`src/rtl/add_mul_pkg.sv`:
```
// Shared widths and state encoding for the add/mul result accumulator.
// Optional saturation is selected with the ADD_MUL_ACC_SAT_EN macro.
package add_mul_pkg;

    localparam int MUL_W = 8;
    localparam int ADD_W = 4;

    typedef enum logic {
        ACC_ACCUM = 1'b0,
        ACC_HOLD  = 1'b1
    } acc_state_e;

endpackage

```
`src/rtl/add_mul_acc_lane.sv`:
```
// One accumulator lane: zero-extend add, sticky carry-out flag, clear/enable.
// With ADD_MUL_ACC_SAT_EN defined the lane clamps at all-ones instead of wrapping.
module add_mul_acc_lane
    import add_mul_pkg::*;
#(
    parameter int ACC_W = 16,
    parameter int IN_W  = MUL_W
) (
    input  logic             i_clk_sys,
    input  logic             i_rst,
    input  logic             i_clr,
    input  logic             i_en,
    input  logic [IN_W-1:0]  i_data,
    output logic [ACC_W-1:0] o_acc,
    output logic             o_ovf
);

    logic [ACC_W-1:0] r_acc;
    logic             r_ovf;
    logic [ACC_W:0]   w_sum;
    logic [ACC_W-1:0] w_next;

    assign w_sum = {1'b0, r_acc} + (ACC_W+1)'(i_data);

`ifdef ADD_MUL_ACC_SAT_EN
    // Once clamped, any further non-zero add carries again and keeps the clamp.
    assign w_next = w_sum[ACC_W] ? {ACC_W{1'b1}} : w_sum[ACC_W-1:0];
`else
    assign w_next = w_sum[ACC_W-1:0];
`endif

    always_ff @(posedge i_clk_sys) begin
        if (i_rst || i_clr) begin
            r_acc <= '0;
            r_ovf <= 1'b0;
        end else if (i_en) begin
            r_acc <= w_next;
            r_ovf <= r_ovf | w_sum[ACC_W];
        end
    end

    assign o_acc = r_acc;
    assign o_ovf = r_ovf;

endmodule

```
`src/rtl/add_mul_result_accumulator.sv`:
```
// Frame accumulator for product/sum pairs with a valid/ready result port.
// Saturating lanes are built when ADD_MUL_ACC_SAT_EN is defined; default wraps.
//
// state     | meaning
// ----------+---------------------------------------------------------
// ACC_ACCUM | accepting beats, in_ready=1, counting towards BEATS
// ACC_HOLD  | frame totals presented, out_valid=1, upstream stalled
module add_mul_result_accumulator
    import add_mul_pkg::*;
#(
    parameter int BEATS = 4,
    parameter int ACC_W = 16
) (
    input  logic             i_clk_sys,
    input  logic             i_rst,
    input  logic             i_in_valid,
    output logic             o_in_ready,
    input  logic [MUL_W-1:0] i_in_mul,
    input  logic [ADD_W-1:0] i_in_add,
    output logic             o_out_valid,
    input  logic             i_out_ready,
    output logic [ACC_W-1:0] o_out_mac,
    output logic [ACC_W-1:0] o_out_sum,
    output logic             o_out_ovf
);

    localparam int                CNT_W    = $clog2(BEATS + 1);
    localparam logic [CNT_W-1:0]  CNT_LAST = CNT_W'(BEATS - 1);

    acc_state_e       r_state;
    acc_state_e       w_state_nxt;
    logic [CNT_W-1:0] r_cnt;
    logic             w_accept;
    logic             w_clr;
    logic             w_mac_ovf;
    logic             w_sum_ovf;

    assign w_accept = i_in_valid && o_in_ready;

    always_ff @(posedge i_clk_sys) begin
        if (i_rst) begin
            r_state <= ACC_ACCUM;
        end else begin
            r_state <= w_state_nxt;
        end
    end

    // Handshake outputs decode state only; out_ready never reaches in_ready.
    always_comb begin
        w_state_nxt = r_state;
        o_in_ready  = 1'b0;
        o_out_valid = 1'b0;
        w_clr       = 1'b0;
        case (r_state)
            ACC_ACCUM: begin
                o_in_ready = 1'b1;
                if (i_in_valid && (r_cnt == CNT_LAST)) begin
                    w_state_nxt = ACC_HOLD;
                end
            end
            ACC_HOLD: begin
                o_out_valid = 1'b1;
                if (i_out_ready) begin
                    w_state_nxt = ACC_ACCUM;
                    w_clr       = 1'b1;
                end
            end
            default: begin
                w_state_nxt = ACC_ACCUM;
            end
        endcase
    end

    always_ff @(posedge i_clk_sys) begin
        if (i_rst || w_clr) begin
            r_cnt <= '0;
        end else if (w_accept) begin
            r_cnt <= r_cnt + CNT_W'(1);
        end
    end

    add_mul_acc_lane #(
        .ACC_W (ACC_W),
        .IN_W  (MUL_W)
    ) u_lane_mac (
        .i_clk_sys (i_clk_sys),
        .i_rst     (i_rst),
        .i_clr     (w_clr),
        .i_en      (w_accept),
        .i_data    (i_in_mul),
        .o_acc     (o_out_mac),
        .o_ovf     (w_mac_ovf)
    );

    add_mul_acc_lane #(
        .ACC_W (ACC_W),
        .IN_W  (ADD_W)
    ) u_lane_sum (
        .i_clk_sys (i_clk_sys),
        .i_rst     (i_rst),
        .i_clr     (w_clr),
        .i_en      (w_accept),
        .i_data    (i_in_add),
        .o_acc     (o_out_sum),
        .o_ovf     (w_sum_ovf)
    );

    assign o_out_ovf = w_mac_ovf | w_sum_ovf;

endmodule
```
`config.mk`:
```
export PLATFORM = asap7
export DESIGN_NAME = add_mul_result_accumulator
export DESIGN_NICKNAME = d
export VERILOG_FILES = /design/src/rtl/add_mul_pkg.sv /design/src/rtl/add_mul_acc_lane.sv /design/src/rtl/add_mul_result_accumulator.sv
export SDC_FILE = /design/constraint.sdc
export NUM_CORES = 1
export LEC_CHECK = 0
export BUFFER_PORTS_ARGS = -buffer_cell BUFx2_ASAP7_75t_R
export CELL_PAD_IN_SITES_DETAIL_PLACEMENT = 0
export CELL_PAD_IN_SITES_GLOBAL_PLACEMENT = 1
export CORE_MARGIN = 2.5
export CORE_UTILIZATION = 39
export CORNER = BC
export CTS_CLUSTER_SIZE = 12
export DETAILED_ROUTE_END_ITERATION = 10
export HOLD_SLACK_MARGIN = 3.0
export PLACE_DENSITY_LB_ADDON = 0.1
export SLEW_MARGIN = 20
export SYNTH_ARGS = -nofsm -noshare
export SYNTH_HDL_FRONTEND = slang
export SYNTH_SLANG_ARGS = --single-unit
```
`constraint.sdc`:
```
# times in ps, capacitances in fF
create_clock -name i_clk_sys -period 230 [get_ports i_clk_sys]
set_input_delay 46 -clock i_clk_sys [delete_from_list [all_inputs] [get_ports i_clk_sys]]
set_output_delay 46 -clock i_clk_sys [all_outputs]
set_load 10 [all_outputs]
```
# [After elaboration in Yosys (flattened, before gate mapping)]
# Cells that the tools add are included.
# W data, S select, Z words.
[totals] regBits=38 inputBits=16 elab_cells=24
[classes] n_reduce_logical=3 n_addsub=3 n_eq_ne=1 bitwise_logic=4 n_mux=7
[ops] cell="$add A16 B4 Y17" count=1
[ops] cell="$add A16 B8 Y17" count=1
[ops] cell="$mux W1" count=6
[ops] cell="$add A3 B1 Y3 const B" count=1
[ops] cell="$eq A3 B2 Y1 const B" count=1
[ops] cell="$or A1 B1 Y1" count=3
[ops] cell="$logic_and A1 B1 Y1" count=2
[ops] cell="$pmux W1 S2" count=1
[ops] cell="$logic_or A1 B1 Y1" count=1
[ops] cell="$not A1 Y1" count=1

# [Longest topological paths before layout]
# Gate-level depths: netlist (run 1).
[depth] word_depth=4 ltp_mapped=10 mapped_depth_nobuf=9

# [By module]
# Synthesis (run 1) repeated with hierarchy kept, for this count alone.
[hier_totals] hier_cells=315 area_unflattened_um2=38.141
[modules_own_cells] module="add_mul_acc_lane (u_lane_mac)" seq_area_each_um2=4.957 cells_each=179 area_per_inst_um2=21.199 instances=1
[modules_own_cells] module="add_mul_acc_lane (u_lane_sum)" seq_area_each_um2=4.957 cells_each=113 area_per_inst_um2=13.938 instances=1
[modules_own_cells] module="add_mul_result_accumulator" seq_area_each_um2=1.166 cells_each=23 area_per_inst_um2=3.003 instances=1

# [Worst setup path before layout (run 1)]
# Ideal clock, no wire load.
[synth_timing] path_type="reg-to-reg" start="register u_lane_sum.r_acc[0] (netlist: u_lane_sum.o_acc[0])" end="register u_lane_sum.r_acc[12] (netlist: u_lane_sum.o_acc[12])" path_stages_with_launch=11 t_arrival_ps=269.9 period_less_slack_ps=284.8 setup_slack_ps=-54.8 cell_sequence="DFFHQNx1 -> INVx1 -> AND2x2 -> FAx1 -> MAJx2 -> AO211x2 -> OR4x1 -> BUFx6f -> OR3x1 -> XNOR2x1 -> AND2x4"
[synth_via] elab_chain_cells=1
[synth_rtl] element="from (decl)" line_no="add_mul_acc_lane.sv:18" source="logic [ACC_W-1:0] r_acc;"
[synth_rtl] element="from (signal assigned)" line_no="add_mul_acc_lane.sv:37" source="r_acc <= w_next;"
[synth_rtl] element="$add A16 B4 Y17" line_no="add_mul_acc_lane.sv:23" source="assign w_sum = {1'b0, r_acc} + (ACC_W+1)'(i_data);"
# No other way between the ends.
# A chain may end at the register's enable or synchronous reset.

# [Final worst setup path (run 1)]
[layout_timing] start="register u_lane_sum.r_acc[0] (netlist: u_lane_sum.o_acc[0])" end="register u_lane_sum.r_ovf (netlist: u_lane_sum.o_ovf)"
[layout_via] elab_chain_cells=2
[layout_rtl] element="$add A16 B4 Y17" line_no="add_mul_acc_lane.sv:23"
[layout_rtl] element="$or A1 B1 Y1" line_no="add_mul_acc_lane.sv:38" source="r_ovf <= r_ovf | w_sum[ACC_W];"
[layout_rtl] element="to (signal assigned)" line_no="add_mul_acc_lane.sv:38"
[layout_rtl] element="to (decl)" line_no="add_mul_acc_lane.sv:19" source="logic r_ovf;"
# No other way between the ends.

==> results of run 1 <==
placed cells by master, fill, tap and decap left out, drive strengths merged, types with 8 or more instances in the layout:
master,instances
AND2,18
AND3,21
AO21,12
BUF,85
DFFHQN,38
INV,49
MAJ,8
NAND2,20
OAI21,13
OR3,22
XNOR2,17
cell type report:
cell class | instances | area [um2]
Clock buffer | 5 | 0.365
Clock inverter | 3 | 0.248
Fill cell | 470 | 39.8
Inverter | 46 | 2.11
Multi-Input combinational cell | 168 | 18.9
Sequential cell | 38 | 11.1
Tap cell | 66 | 1.92
Timing Repair Buffer | 80 | 6.33
path summary, 6_finish.rpt:
path	to	depth (start not counted)	slack [ps]	start
worst min-delay path	r_state$_SDFF_PP0_	2	14	i_rst
worst max register to register	u_lane_sum.o_ovf$_SDFFE_PP0P_	10	-12	u_lane_sum.o_acc[0]$_SDFFE_PP0P_
worst max-delay path	u_lane_sum.o_ovf$_SDFFE_PP0P_	10	-12	u_lane_sum.o_acc[0]$_SDFFE_PP0P_
worst min register to register	u_lane_mac.o_ovf$_SDFFE_PP0P_	1	38	u_lane_mac.o_ovf$_SDFFE_PP0P_
per-stage QoR:
step	setup WS (ps)	power (mW)	instances	cell area [um2]
floorplan	-25.9	0.429	260	32.8
detailed placement	-28.2	0.471	394	40.0
global placement	-25.9	0.470	394	40.0
CTS	-14.6	0.601	404	40.8
global route	-21.7	0.617	406	41.0
finish	-11.8	0.595	406	41.0
registers in the layout, summed over array words and instances, names as in the netlist:
signal	flops
u_lane_sum.o_acc	16
u_lane_mac.o_acc	16
u_lane_mac.o_ovf	1
u_lane_sum.o_ovf	1
r_cnt	3
r_state	1
worst max-delay path: stages (launching register included):
cell and delay [ps]:
DFFHQNx1_ASAP7_75t_R 47, INVx3_ASAP7_75t_R 9, AND2x4_ASAP7_75t_R 15, FAx1_ASAP7_75t_R 17
MAJx2_ASAP7_75t_R 25, AO211x2_ASAP7_75t_R 18, OR4x1_ASAP7_75t_R 25, BUFx6f_ASAP7_75t_R 16
OR4x1_ASAP7_75t_R 31, OA21x2_ASAP7_75t_R 22, NOR2x1_ASAP7_75t_R 7
repair_timing:
item                                   in CTS  in global routing
endpoints found under the hold margin       0                  0
pin swaps                                   7                  3
resized for setup                           0                  0
setup buffers                               2                  2
setup endpoints to repair                   8                 12
gates cloned                                0                  0
metal layers:
layer | part of all wire (%) | up-vias | track usage (%)
M5 | 4.5 | 0 | 1.30
M1 | - | 1007 | -
M3 | 43 | 101 | 7.39
M6 | 0 | 0 | 0
M2 | 39 | 1222 | 8.31
M7 | 0 | - | 0
M4 | 14 | 24 | 3.04
where the power goes:
part           leakage (nW)  total (mW)  internal [mW]  switching (mW)
clock                 0.397       0.135         0.0386          0.0960
sequential             6.22       0.276          0.263          0.0127
combinational          20.9       0.185         0.0844           0.100
logic make-up (layout without fill, tap and decap cells):
group	count (synthesis)	after routing	share of synthesized area [%]
flip-flops	38	38	34.0
XOR/XNOR	19	19	9.49
AND/OR/NAND/NOR	93	93	26.0
buffers and inverters	54	134	8.24
AO/OA/AOI/OAI	46	46	17.8
adder cells (fa/ha/maj)	10	10	4.48
synthesized netlist by cell type (3+ instances only):
cell / n / area (um2)
OA211x2_ASAP7_75t_R: 5 / 0.583
AND3x1_ASAP7_75t_R: 20 / 1.75
NAND2x1_ASAP7_75t_R: 19 / 1.66
INVx1_ASAP7_75t_R: 45 / 1.97
OAI21x1_ASAP7_75t_R: 13 / 1.52
OR4x1_ASAP7_75t_R: 5 / 0.510
OA21x2_ASAP7_75t_R: 3 / 0.306
XNOR2x1_ASAP7_75t_R: 3 / 0.525
OR3x1_ASAP7_75t_R: 22 / 1.92
XNOR2x2_ASAP7_75t_R: 14 / 2.25
MAJx2_ASAP7_75t_R: 8 / 1.05
AO21x1_ASAP7_75t_R: 12 / 1.05
DFFHQNx1_ASAP7_75t_R: 38 / 11.1
AND2x2_ASAP7_75t_R: 17 / 1.49
BUFx2_ASAP7_75t_R: 7 / 0.510
AO31x2_ASAP7_75t_R: 3 / 0.700
==> impl_metrics.ini, run 1 <==
[route]
wl_m4_um = 88
wl_m2_um = 256
detail_route.drc_violations = 0
num_vias = 2354
wl_um = 651
drt_pass1_iterations = 4
detail_route.vias_per_cell = 5.80
ant_nets = 0
wl_m3_um = 278
drtIter0Drc = 44
route.detailed.wl_per_inst_um = 1.60

[outcome]
status = finished, violations left
failed_checks = negative setup slack

[timing]
max_slew_margin_pct = 78.2
final_setup_violation_count = 5
fin_setup_tns_ps = -33.3
timing.fmax_mhz = 4130
timing.final.crit_period_ps = 242
report.final.slew_viol_count = 0
final_critical_path_setup_slack_ps = -11.8
clock_skew_ps = 3.86
final_cycle_utilization_of_the_critical_path_pct = 105
finalHoldViolCount = 0
unrepaired_setup_endpoints_after_global_routing = true
finalHoldWorstSlack_ps = 14.3
timing_worst_slew_pin_value_ps = 69.8

[cts]
htree_levels = 2
numCtsBuffers = 5
ctsRootBufferMaster = BUFx2_ASAP7_75t_R
clk_pin_slew_worst_paths_ps = 30
cts.path.max_buffers = 2
cts_sinks = 38
ctsHoldBuffers = 0
tritoncts = built
clk_latency_ps = 40

[floorplanning]
placement_rows = 33
boundaryPins = 51
dieArea_um2 = 200
initial_utilization_pct = 40.3
floorplan.die.width_um = 14.1
chipHeight_um = 14.1
core-area_um2 = 80.8

[global_routing]
grt.total_usage_pct = 4.07
grt.overflow.total = 0
grt_pass1_wl_um = 1070
via_count_of_the_first_global_routing_pass = 2276
maximum_number_of_pins_on_one_net_before_global_route_repair = 18

[synth]
synth_sequential_area_ratio_pct = 34.0
asyncSetResetFlopFracSynth_pct = 0
yosysUniqueCellTypes = 35
netlist_instances = 260
synth-warning-count = 1
netlist_area_um2 = 32.6
per_instance_average_area_after_synthesis_um2 = 0.125
postSynth.topFlopCell = DFFHQNx1_ASAP7_75t_R
ys_seq_elements = 38
synth_fp_nets = 278

[pwr]
p_per_area_mw_per_mm2 = 14500
irDropWorstVdd_mv = 3.39
leakage_nw = 27.5

[critical_path]
path_max_fanout = 8
worst_ep_required_time_ps = 263
class_of_the_most_critical_setup_path = reg -> reg
timing.critical_path.from_type = register
crit_path_arrival_time_ps = 274
critical_path.endpoint_type = register

[placed_design]
detailedPlacementHpwl_um = 534
placer_congestion_estimate = 0.503
buffer_ports.inserted = 50

[hold_path]
min_path_type = in -> reg

[layout]
area_growth_syn_to_layout_pct = 25.8
nNetsFinal = 357
post_route_cells_drive_above_1_share_pct = 45.3
n_antenna_cell = 0
post-route-util_pct = 50.7

[job]
cap_violations = 0
Power figures use the tool's default switching activity.
==> inputs of run 2 (changes only) <==
- REMOVE_ABC_BUFFERS: default -> 1
==> impl_metrics.ini, run 2 (same netlist as run 1, synthesis figures left out) <==
[layout]
postLayoutCellArea_um2 = 40.7
post-route-util_pct = 50.3
post_route_cells_drive_above_1_share_pct = 44.2
area_growth_syn_to_layout_pct = 24.9
n_antenna_cell = 0
post_layout_nonfiller_instances = 405
nNetsFinal = 358
layout_common_cells = 55 x BUFx2_ASAP7_75t_R, 45 x INVx1_ASAP7_75t_R, 38 x DFFHQNx1_ASAP7_75t_R
layout.cells.most_common = BUFx2_ASAP7_75t_R

[floorplanning]
floorplan.die.width_um = 14.1
dieArea_um2 = 200
boundaryPins = 51
core-area_um2 = 80.8
placement_rows = 33
initial_utilization_pct = 40.3
chipHeight_um = 14.1

[route]
wl_m3_um = 274
detail_route.vias_per_cell = 5.73
wl_m4_um = 74
num_vias = 2321
ant_nets = 0
drtIter0Drc = 25
wl_um = 633
wl_m2_um = 254
detail_route.drc_violations = 0
drt_pass1_iterations = 2
route.detailed.wl_per_inst_um = 1.56

[critical_path]
critical_path.endpoint_type = register
worst_ep_required_time_ps = 261
critical_path_buf_inv_count = 1
cpLargestDelayFamily = simple AND/OR/NAND/NOR gates
critical_path.cell_chain = INVx1 -> AND2x2 -> FAx1 -> MAJx2 -> AO211x2 -> OR4x2 -> OR4x1 -> OA21x2 -> NOR2x1
path_max_fanout = 7
timing.critical_path.from_type = register
crit_path_arrival_time_ps = 271
critPathSlowestCell = DFFHQNx1_ASAP7_75t_R
class_of_the_most_critical_setup_path = reg -> reg
cpPeakStageDelay_ps = 41

[cts]
htree_levels = 2
clk_latency_ps = 39
tritoncts = built
cts_sinks = 38
numCtsBuffers = 5
ctsRootBufferMaster = BUFx2_ASAP7_75t_R
cts.path.max_buffers = 2
clk_pin_slew_worst_paths_ps = 25

[timing]
report.final.slew_viol_count = 0
timing_worst_slew_pin_value_ps = 42.3
timing.final.crit_period_ps = 240
final_critical_path_setup_slack_ps = -10.4
max_slew_margin_pct = 86.8
fin_setup_tns_ps = -26.5
final_cycle_utilization_of_the_critical_path_pct = 105
unrepaired_setup_endpoints_after_global_routing = true
timing.fmax_mhz = 4160
clock_skew_ps = 3.18
finalHoldViolCount = 0
final_setup_violation_count = 5

[hold_path]
min_path_type = in -> reg

[global_routing]
grt.total_usage_pct = 4.00
grt.overflow.total = 0
grt_pass1_wl_um = 1040
via_count_of_the_first_global_routing_pass = 2265
maximum_number_of_pins_on_one_net_before_global_route_repair = 18

[pwr]
irDropWorstVdd_mv = 2.60
p_per_area_mw_per_mm2 = 14300
leakage_nw = 26.7

[placed_design]
post-place-ws_ps = -38.4
placer_congestion_estimate = 0.521
buffer_ports.inserted = 50
place_area_um2 = 39.9
placed_cells = 396
detailedPlacementHpwl_um = 519

[job]
cap_violations = 0

[outcome]
status = finished, violations left
failed_checks = negative setup slack
run 2: changes by cell type in the layout (fill, tap and decap cells not counted), sizes merged:
| cell | before | now |
|---|---|---|
| BUF | 85 | 87 |
| INV | 49 | 46 |
run 2: final cells by class:
class	count	area [um2]
Clock buffer	6	0.481
Fill cell	457	40.1
Inverter	46	2.03
Multi-Input combinational cell	168	18.8
Sequential cell	38	11.1
Tap cell	66	1.92
Timing Repair Buffer	81	6.36
run 2: worst paths after layout:
path,startpoint,end,slack [ps],cells after the start
setup / recovery,u_lane_sum.o_acc[0]$_SDFFE_PP0P_,u_lane_sum.o_ovf$_SDFFE_PP0P_,-10,9
hold / removal,i_rst,r_state$_SDFF_PP0_,16,2
setup reg to reg,u_lane_sum.o_acc[0]$_SDFFE_PP0P_,u_lane_sum.o_ovf$_SDFFE_PP0P_,-10,9
hold reg to reg,u_lane_mac.o_ovf$_SDFFE_PP0P_,u_lane_mac.o_ovf$_SDFFE_PP0P_,37,1
run 2: power breakdown:
part	total, mW	switching, mW	internal, mW	leakage, nW
logic	0.190	0.103	0.0871	20.2
clock network	0.119	0.0788	0.0400	0.304
registers	0.273	0.00993	0.263	6.22
total	0.582	0.192	0.390	26.7
run 2: routing by layer:
layer / track usage, % / up-vias / share of wire (%)
M2: 8.52 / 1207 / 40
M4: 2.74 / 27 / 12
M1: - / 1006 / -
M6: 0 / 0 / 0
M3: 7.08 / 81 / 43
M7: 0 / - / 0
M5: 1.36 / 0 / 4.6
run 2: what timing repair did:
item | CTS | global route
hold buffers | 0 | 0
setup buffers | 3 | 0
resized for setup | 1 | 0
pin swaps | 8 | 5
endpoints found under the setup margin | 10 | 11
run 2: through the flow:
| stage | power (mW) | hold WS (ps) |
|---|---|---|
| floorplan | 0.424 | 35.8 |
| global placement | 0.472 | 37.2 |
| detailed placement | 0.472 | 37.1 |
| CTS | 0.587 | 14.9 |
| global route | 0.601 | 14.5 |
| finish | 0.582 | 15.8 |
==> inputs of run 3 (changes only) <==
- PLACE_DENSITY_LB_ADDON: 0.1 -> 0.12
==> impl_metrics.ini, run 3 (same netlist as run 1, synthesis figures left out) <==
[route]
route.detailed.wl_per_inst_um = 1.58
drt_pass1_iterations = 2
drtIter0Drc = 42
detail_route.vias_per_cell = 5.70
ant_nets = 0
detail_route.drc_violations = 0
wl_um = 648
num_vias = 2338

[pwr]
irDropWorstVdd_mv = 2.98
p_int_mw = 0.393
p_switching_mw = 0.199
p_per_area_mw_per_mm2 = 14400
totalPowerFinal_mw = 0.592
power_switching_share_pct = 33.6
p_comb_share_pct = 31.9
power.share.clock_pct = 21.8
register_share_of_total_power_pct = 46.3
leakage_nw = 27.5

[timing]
unrepaired_setup_endpoints_after_global_routing = true
fin_setup_tns_ps = -44.4
final_setup_violation_count = 6
timing.final.crit_period_ps = 242
timing.fmax_mhz = 4130
final_critical_path_setup_slack_ps = -12.3
report.final.slew_viol_count = 0
clock_skew_ps = 3.58
timing_worst_slew_pin_value_ps = 47.9
finalHoldViolCount = 0
final_cycle_utilization_of_the_critical_path_pct = 105
max_slew_margin_pct = 85.0

[critical_path]
worst_ep_required_time_ps = 262
crit_path_arrival_time_ps = 275
path_max_fanout = 7
critical_path.endpoint_type = register
class_of_the_most_critical_setup_path = reg -> reg
timing.critical_path.from_type = register

[layout]
layout.cells.most_common = BUFx2_ASAP7_75t_R
layout_common_cells = 57 x BUFx2_ASAP7_75t_R, 44 x INVx1_ASAP7_75t_R, 38 x DFFHQNx1_ASAP7_75t_R
n_antenna_cell = 0
post_layout_nonfiller_instances = 410
post-route-util_pct = 51.0
area_growth_syn_to_layout_pct = 26.5
post_route_cells_drive_above_1_share_pct = 45.3
nNetsFinal = 361

[global_routing]
grt_pass1_wl_um = 1030
grt.overflow.total = 0
via_count_of_the_first_global_routing_pass = 2231
maximum_number_of_pins_on_one_net_before_global_route_repair = 24
grt.total_usage_pct = 3.98

[floorplanning]
chipHeight_um = 14.1
dieArea_um2 = 200
initial_utilization_pct = 40.3
floorplan.die.width_um = 14.1
placement_rows = 33
core-area_um2 = 80.8
boundaryPins = 51

[placed_design]
post-place-ws_ps = -37.3
buffer_ports.inserted = 50
placer_congestion_estimate = 0.501
placed_cells = 396
detailedPlacementHpwl_um = 529

[cts]
clk_latency_ps = 39
cts.path.max_buffers = 2
ctsHoldBuffers = 0
tritoncts = built
clk_pin_slew_worst_paths_ps = 27
htree_levels = 2
ctsRootBufferMaster = BUFx2_ASAP7_75t_R
cts_sinks = 38
numCtsBuffers = 5

[hold_path]
min_path_type = in -> reg

[outcome]
failed_checks = negative setup slack
status = finished, violations left

[job]
cap_violations = 0
==> run 3: worst max-delay path, stage by stage, from the launching register on <==
cell and delay [ps]:
DFFHQNx1_ASAP7_75t_R 42, INVx1_ASAP7_75t_R 11, AND2x2_ASAP7_75t_R 18, FAx1_ASAP7_75t_R 18, MAJx2_ASAP7_75t_R 26, AO211x2_ASAP7_75t_R 18, OR4x2_ASAP7_75t_R 36, OR4x1_ASAP7_75t_R 37
XNOR2x1_ASAP7_75t_R 12, AND2x2_ASAP7_75t_R 16
==> run 3: timing repair <==
| action | in CTS | in global routing |
|---|---|---|
| resized for setup | 1 | 3 |
| setup buffers | 2 | 4 |
| endpoints found under the hold margin | 0 | 0 |
| endpoints found under the setup margin | 11 | 12 |
| pin swaps | 7 | 12 |
==> run 3: final cells by class <==
| type | count | area (um2) |
|---|---|---|
| multi-input combinational | 168 | 18.9 |
| clock buffer | 7 | 0.510 |
| tap | 66 | 1.92 |
| sequential | 38 | 11.1 |
| timing repair buffer | 84 | 6.68 |
| inverter | 46 | 2.04 |
| fill | 468 | 39.6 |
| clock inverter | 1 | 0.0729 |
==> run 3: worst paths after layout <==
path,end,slack (ps),depth (start not counted),from
setup / recovery,u_lane_sum.o_acc[15]$_SDFFE_PP0P_,-12,9,u_lane_sum.o_acc[0]$_SDFFE_PP0P_
hold / removal,r_state$_SDFF_PP0_,17,2,i_rst
setup reg to reg,u_lane_sum.o_acc[15]$_SDFFE_PP0P_,-12,9,u_lane_sum.o_acc[0]$_SDFFE_PP0P_
hold reg to reg,u_lane_mac.o_ovf$_SDFFE_PP0P_,38,1,u_lane_mac.o_ovf$_SDFFE_PP0P_
==> run 3: power groups by stage <==
stage          clock, mW  combinational (mW)  sequential, mW
6_report           0.129               0.189           0.274
2_1_floorplan          0               0.138           0.286
3_5_place_dp           0               0.186           0.284
5_1_grt            0.139               0.198           0.275
3_3_place_gp           0               0.186           0.284
4_1_cts            0.132               0.188           0.274
==> run 3: stage by stage <==
| step | instance area, um2 | hold WS, ps |
|---|---|---|
| 2_1_floorplan | 31.9 | 35.8 |
| 3_3_place_gp | 39.9 | 37.2 |
| 3_5_place_dp | 39.9 | 37.1 |
| 4_1_cts | 40.7 | 15.5 |
| 5_1_grt | 41.2 | 14.1 |
| 6_report | 41.2 | 16.6 |
==> run 3: per-layer routing <==
metal	global-route usage (%)	wire, um
M2	8.08	260
M3	7.19	276
M4	2.88	74
M5	1.51	36
M6	0	0
M7	0	0
